--- config.mk ---
export PLATFORM = asap7
export DESIGN_NAME = temp_sensor_reader
export DESIGN_NICKNAME = d
export VERILOG_FILES = /design/src/rtl/temp_sensor_reader.sv
export SDC_FILE = /design/constraint.sdc
export NUM_CORES = 1
export LEC_CHECK = 0
export BUFFER_PORTS_ARGS = -buffer_cell BUFx4_ASAP7_75t_R
export CAP_MARGIN = 5
export CELL_PAD_IN_SITES_DETAIL_PLACEMENT = 1
export CELL_PAD_IN_SITES_GLOBAL_PLACEMENT = 1
export CORE_ASPECT_RATIO = 1.5
export CORE_UTILIZATION = 50
export CORNER = BC
export CTS_CLUSTER_DIAMETER = 30
export CTS_CLUSTER_SIZE = 12
export DETAILED_ROUTE_END_ITERATION = 10
export PLACE_DENSITY = 0.95
export SLEW_MARGIN = 20
export SYNTH_ARGS = -nofsm -noshare
export SYNTH_HDL_FRONTEND = slang
export SYNTH_SLANG_ARGS = --single-unit
--- constraint.sdc ---
# times in ps, capacitances in fF
create_clock -name clk -period 250 [get_ports clk]
set_input_delay 25 -clock clk [delete_from_list [all_inputs] [get_ports clk]]
set_output_delay 25 -clock clk [all_outputs]
set_load 1 [all_outputs]
--- src/rtl/temp_sensor_reader.sv ---
// temp_sensor_reader: periodically reads a bit-serial temperature sensor
// (MSB first) and presents a 4-bit reading with a one-cycle valid strobe.
// Build macro TEMP_SENSOR_READER_PARITY_EN: the frame carries a fifth,
// even-parity bit; a failed check raises parityError and keeps the old value.
module temp_sensor_reader #(
  parameter int CLK_DIV       = 4,
  parameter int SAMPLE_PERIOD = 1000
) (
  input  logic       clk,
  input  logic       rst,
  input  logic       enable,
  input  logic       sensorData,
  output logic       sensorCsN,
  output logic       sensorSclk,
  output logic [3:0] tempSensorValue,
  output logic       sampleValid,
  output logic       parityError,
  output logic       busy
);

`ifdef TEMP_SENSOR_READER_PARITY_EN
  localparam int NBITS = 5;
`else
  localparam int NBITS = 4;
`endif

  localparam int CNT_W = (SAMPLE_PERIOD > 1) ? $clog2(SAMPLE_PERIOD) : 1;
  localparam int DIV_W = (CLK_DIV > 1) ? $clog2(CLK_DIV) : 1;
  localparam int BIT_W = $clog2(NBITS);

  localparam logic [CNT_W-1:0] CNT_LAST = CNT_W'(SAMPLE_PERIOD - 1);
  localparam logic [DIV_W-1:0] DIV_LAST = DIV_W'(CLK_DIV - 1);
  localparam logic [BIT_W-1:0] BIT_LAST = BIT_W'(NBITS - 1);

  typedef enum logic [1:0] {
    ST_IDLE,
    ST_SETUP,
    ST_SHIFT,
    ST_DONE
  } state_t;

  // Period counter and one-cycle frame request
  logic [CNT_W-1:0] r_cnt;
  logic             r_req;

  // Frame sequencing
  state_t           r_state;
  state_t           w_state_next;
  logic [DIV_W-1:0] r_div;
  logic [DIV_W-1:0] w_div_next;
  logic             r_phase;       // current sclk level within a bit
  logic             w_phase_next;
  logic [BIT_W-1:0] r_bit;
  logic [BIT_W-1:0] w_bit_next;

  // Serial capture
  logic [NBITS-1:0] r_shift;
  logic [NBITS-1:0] w_shift_next;
  logic             w_capture;
  logic [3:0]       w_data;
  logic             w_load;

  // Registered outputs and their next values
  logic       r_csn;
  logic       r_sclk;
  logic [3:0] r_value;
  logic       r_valid;
  logic       r_perr;
  logic       r_busy;
  logic       w_csn_next;
  logic       w_sclk_next;
  logic       w_valid_next;
  logic       w_perr_next;
  logic       w_busy_next;

  // Free-running period counter; a request pulses the cycle after the wrap
  always_ff @(posedge clk) begin
    if (rst) begin
      r_cnt <= '0;
      r_req <= 1'b0;
    end else if (!enable) begin
      r_cnt <= '0;
      r_req <= 1'b0;
    end else if (r_cnt == CNT_LAST) begin
      r_cnt <= '0;
      r_req <= 1'b1;
    end else begin
      r_cnt <= r_cnt + CNT_W'(1);
      r_req <= 1'b0;
    end
  end

  // Next-state logic: setup delay, N bits of low/high sclk halves, done
  always_comb begin
    w_state_next = r_state;
    w_div_next   = r_div;
    w_phase_next = r_phase;
    w_bit_next   = r_bit;
    case (r_state)
      ST_IDLE: begin
        // Requests arriving while a frame runs are simply lost here
        if (r_req) begin
          w_state_next = ST_SETUP;
          w_div_next   = '0;
        end
      end
      ST_SETUP: begin
        if (r_div == DIV_LAST) begin
          w_state_next = ST_SHIFT;
          w_div_next   = '0;
          w_phase_next = 1'b0;
          w_bit_next   = '0;
        end else begin
          w_div_next = r_div + DIV_W'(1);
        end
      end
      ST_SHIFT: begin
        if (r_div == DIV_LAST) begin
          w_div_next = '0;
          if (!r_phase) begin
            w_phase_next = 1'b1;
          end else if (r_bit == BIT_LAST) begin
            w_state_next = ST_DONE;
            w_phase_next = 1'b0;
          end else begin
            w_phase_next = 1'b0;
            w_bit_next   = r_bit + BIT_W'(1);
          end
        end else begin
          w_div_next = r_div + DIV_W'(1);
        end
      end
      ST_DONE: begin
        w_state_next = ST_IDLE;
      end
      default: begin
        w_state_next = ST_IDLE;
      end
    endcase
  end

  // State and sequencing counters
  always_ff @(posedge clk) begin
    if (rst) begin
      r_state <= ST_IDLE;
      r_div   <= '0;
      r_phase <= 1'b0;
      r_bit   <= '0;
    end else begin
      r_state <= w_state_next;
      r_div   <= w_div_next;
      r_phase <= w_phase_next;
      r_bit   <= w_bit_next;
    end
  end

  // Sample data in the first cycle of each sclk-high half; output registers
  // are fed from the next-state view, so the result is taken from the
  // post-capture shift value (matters when CLK_DIV is 1)
  always_comb begin
    w_capture    = (r_state == ST_SHIFT) && r_phase && (r_div == '0);
    w_shift_next = r_shift;
    if (w_capture) begin
      w_shift_next = {r_shift[NBITS-2:0], sensorData};
    end
    w_data       = w_shift_next[NBITS-1 -: 4];
    w_csn_next   = !((w_state_next == ST_SETUP) || (w_state_next == ST_SHIFT));
    w_sclk_next  = (w_state_next == ST_SHIFT) && w_phase_next;
    w_valid_next = (w_state_next == ST_DONE);
    w_busy_next  = (w_state_next != ST_IDLE);
`ifdef TEMP_SENSOR_READER_PARITY_EN
    // Even parity: data bits plus parity bit must XOR to zero
    w_load      = w_valid_next && !(^w_shift_next);
    w_perr_next = w_valid_next && (^w_shift_next);
`else
    w_load      = w_valid_next;
    w_perr_next = 1'b0;
`endif
  end

  // Serial shift register
  always_ff @(posedge clk) begin
    if (rst) begin
      r_shift <= '0;
    end else begin
      r_shift <= w_shift_next;
    end
  end

  // Output registers
  always_ff @(posedge clk) begin
    if (rst) begin
      r_csn   <= 1'b1;
      r_sclk  <= 1'b0;
      r_value <= 4'd0;
      r_valid <= 1'b0;
      r_perr  <= 1'b0;
      r_busy  <= 1'b0;
    end else begin
      r_csn   <= w_csn_next;
      r_sclk  <= w_sclk_next;
      r_valid <= w_valid_next;
      r_perr  <= w_perr_next;
      r_busy  <= w_busy_next;
      if (w_load) begin
        r_value <= w_data;
      end
    end
  end

  assign sensorCsN       = r_csn;
  assign sensorSclk      = r_sclk;
  assign tempSensorValue = r_value;
  assign sampleValid     = r_valid;
  assign parityError     = r_perr;
  assign busy            = r_busy;

endmodule

## Yosys cells after proc, flatten, opt, wreduce, memory -nomap -nowiden

Cells that the tools add are included.

| storage, ports and cells | value |
|---|---|
| register bits | 30 |
| input port bits | 4 |

| operators by class | value |
|---|---|
| add/subtract/negate cells | 3 |
| equality and inequality tests | 14 |
| mux-type cells | 20 |
| bitwise logic cells | 1 |
| reduce and logical (&&, ||, !) cells | 15 |

Operators by type and width:

| cell | number |
|---|---|
| 2-to-1 mux 2 bit | 11 |
| equality test 2 bit, second input constant | 6 |
| adder 10 x 1 -> 10 bit, second input constant | 1 |
| equality test 10 bit, second input constant | 1 |
| inequality test 2 bit, second input constant | 5 |
| one-hot mux 2 bit (2 select lines) | 2 |
| one-hot mux 2 bit (4 select lines) | 1 |
| nonzero test 2 bit | 3 |
| AND reduction 5 bit | 1 |
| adder 2 x 1 -> 2 bit, second input constant | 2 |
| equality test 2 x 1 -> 1 bit, second input constant | 2 |
| logical NOT 2 bit | 2 |
| 2-to-1 mux 1 bit | 4 |
| 2-to-1 mux 4 bit | 1 |
| OR reduction 2 bit | 2 |
| logical AND 1 bit | 3 |
| OR reduction 3 bit | 1 |
| one-hot mux 1 bit (2 select lines) | 1 |
| AND reduction 2 bit | 1 |
| logical NOT 1 bit | 1 |
| logical OR 1 bit | 1 |
| inverter 1 bit | 1 |

## Longest topological paths before layout

Gate-level depths: netlist of the first run.

| logic depth | value |
|---|---|
| depth after elaboration | 8 |
| depth in mapped cells | 6 |

## Worst setup path before layout of the first run

Ideal clock, no wire load.

| timing path | value |
|---|---|
| kind | reg-to-reg |
| start point | register r_cnt[0] |
| end point | register r_cnt[9] |
| library setup time | 15.0 ps |
| arrival | 164.8 ps |
| required time | 235.0 ps |
| setup slack | 70.2 ps |
| cell stages (with the launch flop) | 5 |
| buffers on the path | 0 |
| path through | DFFHQNx1 > OR5x1 > OR5x1 > XOR2x2 > AND2x2 |

| on the way | value |
|---|---|
| cells in the longest elaborated chain, start to end | 2 |
| elaborated cells between the ends (all ways) | 3 |
| those cells by class | 1 x add/sub; 1 x eq/ne; 1 x reduce/logical |

RTL lines:

| what | RTL line | RTL |
|---|---|---|
| start, declared | 43 | `logic [CNT_W-1:0] r_cnt;` |
| start signal, assigned | 88 | `r_cnt <= r_cnt + CNT_W'(1);` |
| parallel branches: the longest is 2 deep, another holds adder 10 x 1 -> 10 bit | n/a |  |

Parallel ways; which one is timed is not known.
A chain may end at the register's enable or synchronous reset.

## Worst setup path after layout of the first run

| timing path | value |
|---|---|
| start point | register r_div[1] |
| end point | register r_value[2], in the netlist tempSensorValue[2] |

| on the way | value |
|---|---|
| cells in the longest elaborated chain, start to end | 4 |
| elaborated cells between the ends (all ways) | 8 |
| those cells by class | 2 x eq/ne; 4 x mux; 2 x reduce/logical |

RTL lines:

| what | RTL line | RTL |
|---|---|---|
| start, declared | 49 | `logic [DIV_W-1:0] r_div;` |
| start signal, assigned | 151 | `r_div <= w_div_next;` |
| equality test 2 bit | 108, 118 |  |
| 2-to-1 mux 2 bit, on equally long branches | 118, 108 |  |
| one-hot mux 2 bit (4 select lines) | 99 | `case (r_state)` |
| equality test 2 bit | 169 | `w_valid_next = (w_state_next == ST_DONE);` |
| end signal, assigned | 206 | `r_value <= w_data;` |
| end, declared | 66 | `logic [3:0] r_value;` |

Parallel ways exist; a longest one is shown, timed or not.

==> impl_metrics.csv, run 1 <==
group,metric,value,unit
clock_tree,insertion_delay,37,ps
yosys,ys_ff_latch,30,
yosys,synth_common_cells,"DFFHQNx1, INVx1, NAND2x1",
timing,finalSetupViolCount,0,
timing,hold_violations,0,
route,dr.pass1.iters,2,
clock_tree,path_clk_slew,23,ps
timing,setup-tns-final,0,ps
die,rows,28,
pwr,ir_drop,5.292,mV
yosys,syn-instance-count,159,
yosys,avgSynthCellArea,0.1264,sq um
placement,finalWeightedCongestion,0.4847,
worst_setup_path,crit_required,279,ps
timing,fmax,5216,MHz
placement,place_area,22.21,sq um
yosys,synth_top_cells_by_area,"DFFHQNx1, NAND2x1, INVx1",
yosys,netlist_area,20.09,sq um
route,num_vias,1327,
worst_setup_path,crit_fanout,10,
die,initial_utilization,51.80,%
route,postRouteAntennaNets,0,
die,die_y,9.763,microns
final_layout,num-fill-cells,303,
timing,tightest_slew,66.45,ps
worst_setup_path,worst_setup_path_start_kind,"flop",
placement,pre_cts_slack,56.07,ps
timing,min_period,191.7,ps
pwr,power_leakage,14.26,nW
timing,grt_setup_unrepaired,"no",
timing,fin_crit_sh,76.69,%
timing,fin_ws,58.27,ps
final_layout,final_cells,227,
worst_setup_path,worst_ep_arrival_time,220,ps
yosys,yosysSeqAreaShare,43.54,%
final_layout,nNetsFinal,174,
clock_tree,cts_buffers,5,
yosys,ys_warn_count,1,
grt,grt_pass1_vias,1358,
route,via_per_inst,5.846,
clock_tree,cts_setup_buffers,0,
die,core_area,38.78,sq um
timing,fin_skew,3.240,ps
yosys,synth_cell_types,24,
pwr,power_density,14660,nW/um^2
worst_setup_path,crit_type,"flop to flop",
route,drc,0,
final_layout,drive_above_1_share,27.49,%
clock_tree,cts_resized,0,
outcome,status,"complete, no violations",
grt,grt_pass1_wl,605,microns
clock_tree,cts_buffer_depth,2,
yosys,async_reset_ff_share,0,%
final_layout,diodes,0,
grt,grt-ovfl-total,0,
final_layout,area_growth,15.02,%
clock_tree,tritoncts,"built",
clock_tree,cts_hold_buf,0,
die,io_pins,13,
clock_tree,cts-root-buf,"BUFx2",
final_layout,design_area,23.11,sq um
run,cap_violations,0,
placement,dp.cells,219,
yosys,yosysMostFrequentCell,"DFFHQNx1",
final_layout,final_util,59.59,%
grt,grt_start_max_net_pins,14,
route,drt_wl_total,356,microns
clock_tree,numClockSinks,30,
route,drtIter0Drc,48,
yosys,yosys.area.top_type,"DFFHQNx1",
yosys,synth_top_area_share,43.54,%
worst_setup_path,endpoint_kind,"flop",
min_path,hold_path.class,"input port to flop",
die,die_area,70.05,sq um
route,detail_route.wl_per_cell,1.568,microns
yosys,synth_nets,163,
timing,relSlewSlack,79.24,%
grt,grt.total_usage,6.773,%
timing,drv_slew,0,
clock_tree,cts_max_level,2,
placement,dp_hpwl,269.1,microns
yosys,synth_ff_type,"DFFHQNx1",
die,die_w,7.175,microns
placement,io_buffers,11,
worst paths after layout:
path             from                 end  slack, ps  depth (start not counted)
max          r_div[1]  tempSensorValue[2]         58                          4
min               rst  tempSensorValue[3]          2                          2
max reg2reg  r_div[1]  tempSensorValue[2]         58                          4
min reg2reg  r_bit[1]            r_bit[1]         45                          1
cell type report:
type | count | area (sq um) | area share [%]
Tie cell | 1 | 0.04374 | 0.1893
Clock inverter | 1 | 0.07290 | 0.3155
Clock buffer | 7 | 0.8311 | 3.596
Multi-Input combinational cell | 95 | 9.433 | 40.82
Inverter | 24 | 1.050 | 4.543
Sequential cell | 30 | 8.748 | 37.85
Tap cell | 56 | 1.633 | 7.066
Timing Repair Buffer | 13 | 1.298 | 5.615
worst max-delay path, stage by stage, from the launching register on:
cell and delay (ps):
DFFHQNx1 55, OR3x1 31, OR5x1 61, AO21x1 25
AOI21x1 9
power by group:
group | leakage (nW) | total [mW] | internal, mW | switching (mW)
sequential | 4.91 | 0.181 | 0.180 | 0.000892
clock | 0.723 | 0.150 | 0.0828 | 0.0675
combinational | 8.63 | 0.00769 | 0.00332 | 0.00436
layer usage:
layer  part of all wire (%)  up-vias  wire length (microns)  track usage (%)
M1                        -      544                      -                -
M2                       34      734                    120            12.05
M5                      2.0        0                      7            2.212
M6                        0        0                      0                0
M7                        0        -                      0                0
M4                      4.2       13                     15            2.068
M3                       60       36                    212            15.93
registers in the layout (all words and copies together) (netlist names):
name / cells
r_bit: 2
sensorSclk: 1
r_shift: 4
tempSensorValue: 4
r_state: 2
busy: 1
sensorCsN: 1
sampleValid: 1
r_cnt: 10
r_phase: 1
r_div: 2
r_req: 1
per-stage QoR:
stage	hold WS (ps)	power, mW
floorplan	25.01	0.1944
global placement	43.30	0.1960
detailed placement	44.85	0.1961
CTS	1.644	0.3401
global route	0.9987	0.3445
finish	2.324	0.3389
layout by cell type (no fill, tap or decap), drive strengths merged, types with 2 or more instances in the layout:
master  Yosys  layout
OR5         5       5
AO21        6       6
BUF         9      20
AND3       12      12
OAI21       4       4
OR4         4       4
AND4        3       3
OA21        7       7
NAND2      18      18
AOI21       4       4
AND2        5       5
XOR2        2       2
XNOR2       2       2
OR2         5       5
INV        24      25
NOR2        5       5
OA211       4       4
OR3         8       8
DFFHQN     30      30
cell families after synthesis:
logic type / after synthesis / synth area share, %
xor gates and xnor gates: 4 / 3.193
other: 1 / 0.2177
AOI/OAI and AO/OA: 26 / 14.15
and+or+nand+nor: 65 / 29.61
buffers and inverters: 33 / 9.289
DFF: 30 / 43.54
Power figures use the tool's default switching activity.
==> run 2, diff against run 1 <==
- CORE_UTILIZATION: 50 -> 46
- PLACE_DENSITY: 0.95 -> 0.9
- clock period: 250 -> 180 ps (I/O delays scaled with it)
==> run 2 against run 1 <==
Clock skew is 0.53 ps higher. Global-route usage is essentially flat. First-iteration DRC count decreased by 31%. Combinational power grew 87%. Critical path depth is 1 higher. Fmax is 11% higher. Clock power increased by 71%. Cell count increased by 7.0%. Largest power group is now the clock network. Core utilization is 0.79 points lower. Register-to-register slack got worse by 50 ps. Flip-flop and latch count is the same.
==> impl_metrics.csv, run 2 (synthesis results as in run 1) <==
group,metric,value,unit
worst_setup_path,cp-endpoint,"r_shift[1]",
route,drtIter0Drc,33,
clock_tree,tritoncts,"built",
timing,fmax,5814,MHz
grt,grt_pass1_vias,1440,
clock_tree,cts_max_level,2,
worst_setup_path,crit_required,211,ps
timing,hold_violations,0,
worst_setup_path,endpoint_kind,"flop",
run,cap_violations,0,
route,drt_wl_total,371,microns
timing,setup-tns-final,0,ps
worst_setup_path,cp_top_family,"simple AND/OR/NAND/NOR gates",
clock_tree,insertion_delay,38,ps
pwr,ir_drop,7.346,mV
worst_setup_path,worst_setup_path_start_kind,"flop",
clock_tree,cts_buffer_depth,2,
final_layout,final_common_cell,"DFFHQNx1",
timing,finalSetupViolCount,0,
final_layout,area_growth,22.50,%
placement,dp_hpwl,283.9,microns
die,initial_utilization,48.00,%
clock_tree,path_clk_slew,24,ps
worst_setup_path,r2r_start,"r_div[0]",
timing,tightest_slew,63.66,ps
route,dr.pass1.iters,3,
pwr,power_density,21210,nW/um^2
final_layout,largest_reg_flops,10,
placement,finalWeightedCongestion,0.4944,
pwr,power_leakage,16.28,nW
worst_setup_path,r2r_cells,5,
timing,drv_slew,0,
route,postRouteAntennaNets,0,
route,via_per_inst,5.576,
worst_setup_path,slowest_stage,"OR5x1",
final_layout,final_cells,243,
clock_tree,cts-root-buf,"BUFx2",
final_layout,nNetsFinal,188,
placement,dp.cells,233,
grt,grt.total_usage,6.769,%
die,core_area,41.86,sq um
min_path,hold_path.class,"input port to flop",
outcome,status,"complete, no violations",
clock_tree,numClockSinks,30,
worst_setup_path,cp.depth,5,
grt,grt-ovfl-total,0,
worst_setup_path,crit_type,"flop to flop",
placement,io_buffers,11,
worst_setup_path,r2r-end,"r_shift[1]",
die,rows,29,
clock_tree,cts_buffers,5,
timing,relSlewSlack,80.11,%
worst_setup_path,crit_fanout,11,
timing,fin_crit_sh,95.56,%
worst_setup_path,crit_buf_inv,2,
worst_setup_path,path_cells,"BUFx3 > INVx1 > OR5x1 > NAND2x1 > OA211x2",
route,detail_route.wl_per_cell,1.527,microns
worst_setup_path,worst_ep_arrival_time,203,ps
worst_setup_path,cp_slowest_stage_delay,58,ps
die,die_w,7.396,microns
final_layout,diodes,0,
timing,grt_setup_unrepaired,"no",
final_layout,final_util,58.79,%
timing,fin_skew,3.765,ps
final_layout,drive_above_1_share,32.97,%
final_layout,largest-register,"r_cnt",
final_layout,final_cell_mix,"DFFHQNx1, INVx1, NAND2x1, BUFx3",
die,die_y,10.09,microns
grt,grt_pass1_wl,631,microns
timing,min_period,172.0,ps
worst_setup_path,worst-r2r-setup-slack,8,ps
grt,grt_start_max_net_pins,13,
route,num_vias,1355,
worst_setup_path,crit_start,"r_div[0]",
die,die_area,74.66,sq um
die,io_pins,13,
clock_tree,cts_resized,0,
route,drc,0,
run 2: cell count changes in the layout (fill, tap and decap cells not counted), sizes merged:
cell | previous run | this run
INV | 25 | 24
BUF | 20 | 35
run 2: how the worst min path moves through the flow:
| stage | startpoint | endpoint | cells past startpoint |
|---|---|---|---|
| after floorplan | enable | r_cnt[1] | 1 |
| after detailed placement | rst | tempSensorValue[1] | 2 |
| after global placement | rst | tempSensorValue[1] | 2 |
| final | sensorData | r_shift[0] | 2 |
| after global routing | sensorData | r_shift[0] | 2 |
| after CTS | sensorData | r_shift[0] | 2 |
run 2: area by class of cell:
| cell class | count | area, sq um |
|---|---|---|
| fill | 307 | 17.25 |
| multi-input combinational | 95 | 9.433 |
| sequential | 30 | 8.748 |
| timing repair buffer | 27 | 2.493 |
| tap | 58 | 1.691 |
| clock buffer | 8 | 1.152 |
| inverter | 24 | 1.050 |
| tie | 1 | 0.04374 |
run 2: per-layer routing:
layer / share of wire, % / track usage [%] / vias to the layer above / routed length, microns
M7: 0 / 0 / - / 0
M6: 0 / 0 / 0 / 0
M4: 4.6 / 1.871 / 10 / 17
M5: 2.7 / 2.471 / 0 / 10
M1: - / - / 572 / -
M3: 60 / 16.12 / 37 / 223
M2: 32 / 11.83 / 736 / 119
run 2: worst reg2reg max path, delay by kind of cell (launching register included):
family	cells	stage delay (ps)
AND/OR/NAND/NOR	2	75
AO/OA/AOI/OAI	1	21
flip-flops	1	41
buffers and inverters	2	28
run 2: repair_timing:
action	in CTS	in global routing
setup buffers	0	0
setup endpoints to repair	0	0
endpoints found under the hold margin	9	0
hold buffers	2	0
run 2: through the flow:
step,hold slack [ps],power (mW),worst slack (ps),area [sq um]
after CTS,3.075,0.5232,8.423,24.61
after global placement,37.47,0.2740,8.900,23.31
after detailed placement,37.79,0.2744,5.045,23.31
after floorplan,18.01,0.2699,0.1503,20.09
final,4.175,0.5221,7.998,24.61
after global routing,1.706,0.5312,1.079,24.61
run 2: power breakdown:
| group | switching [mW] | internal, mW |
|---|---|---|
| clock network | 0.0957 | 0.161 |
| logic | 0.00751 | 0.00685 |
| registers | 0.000460 | 0.250 |
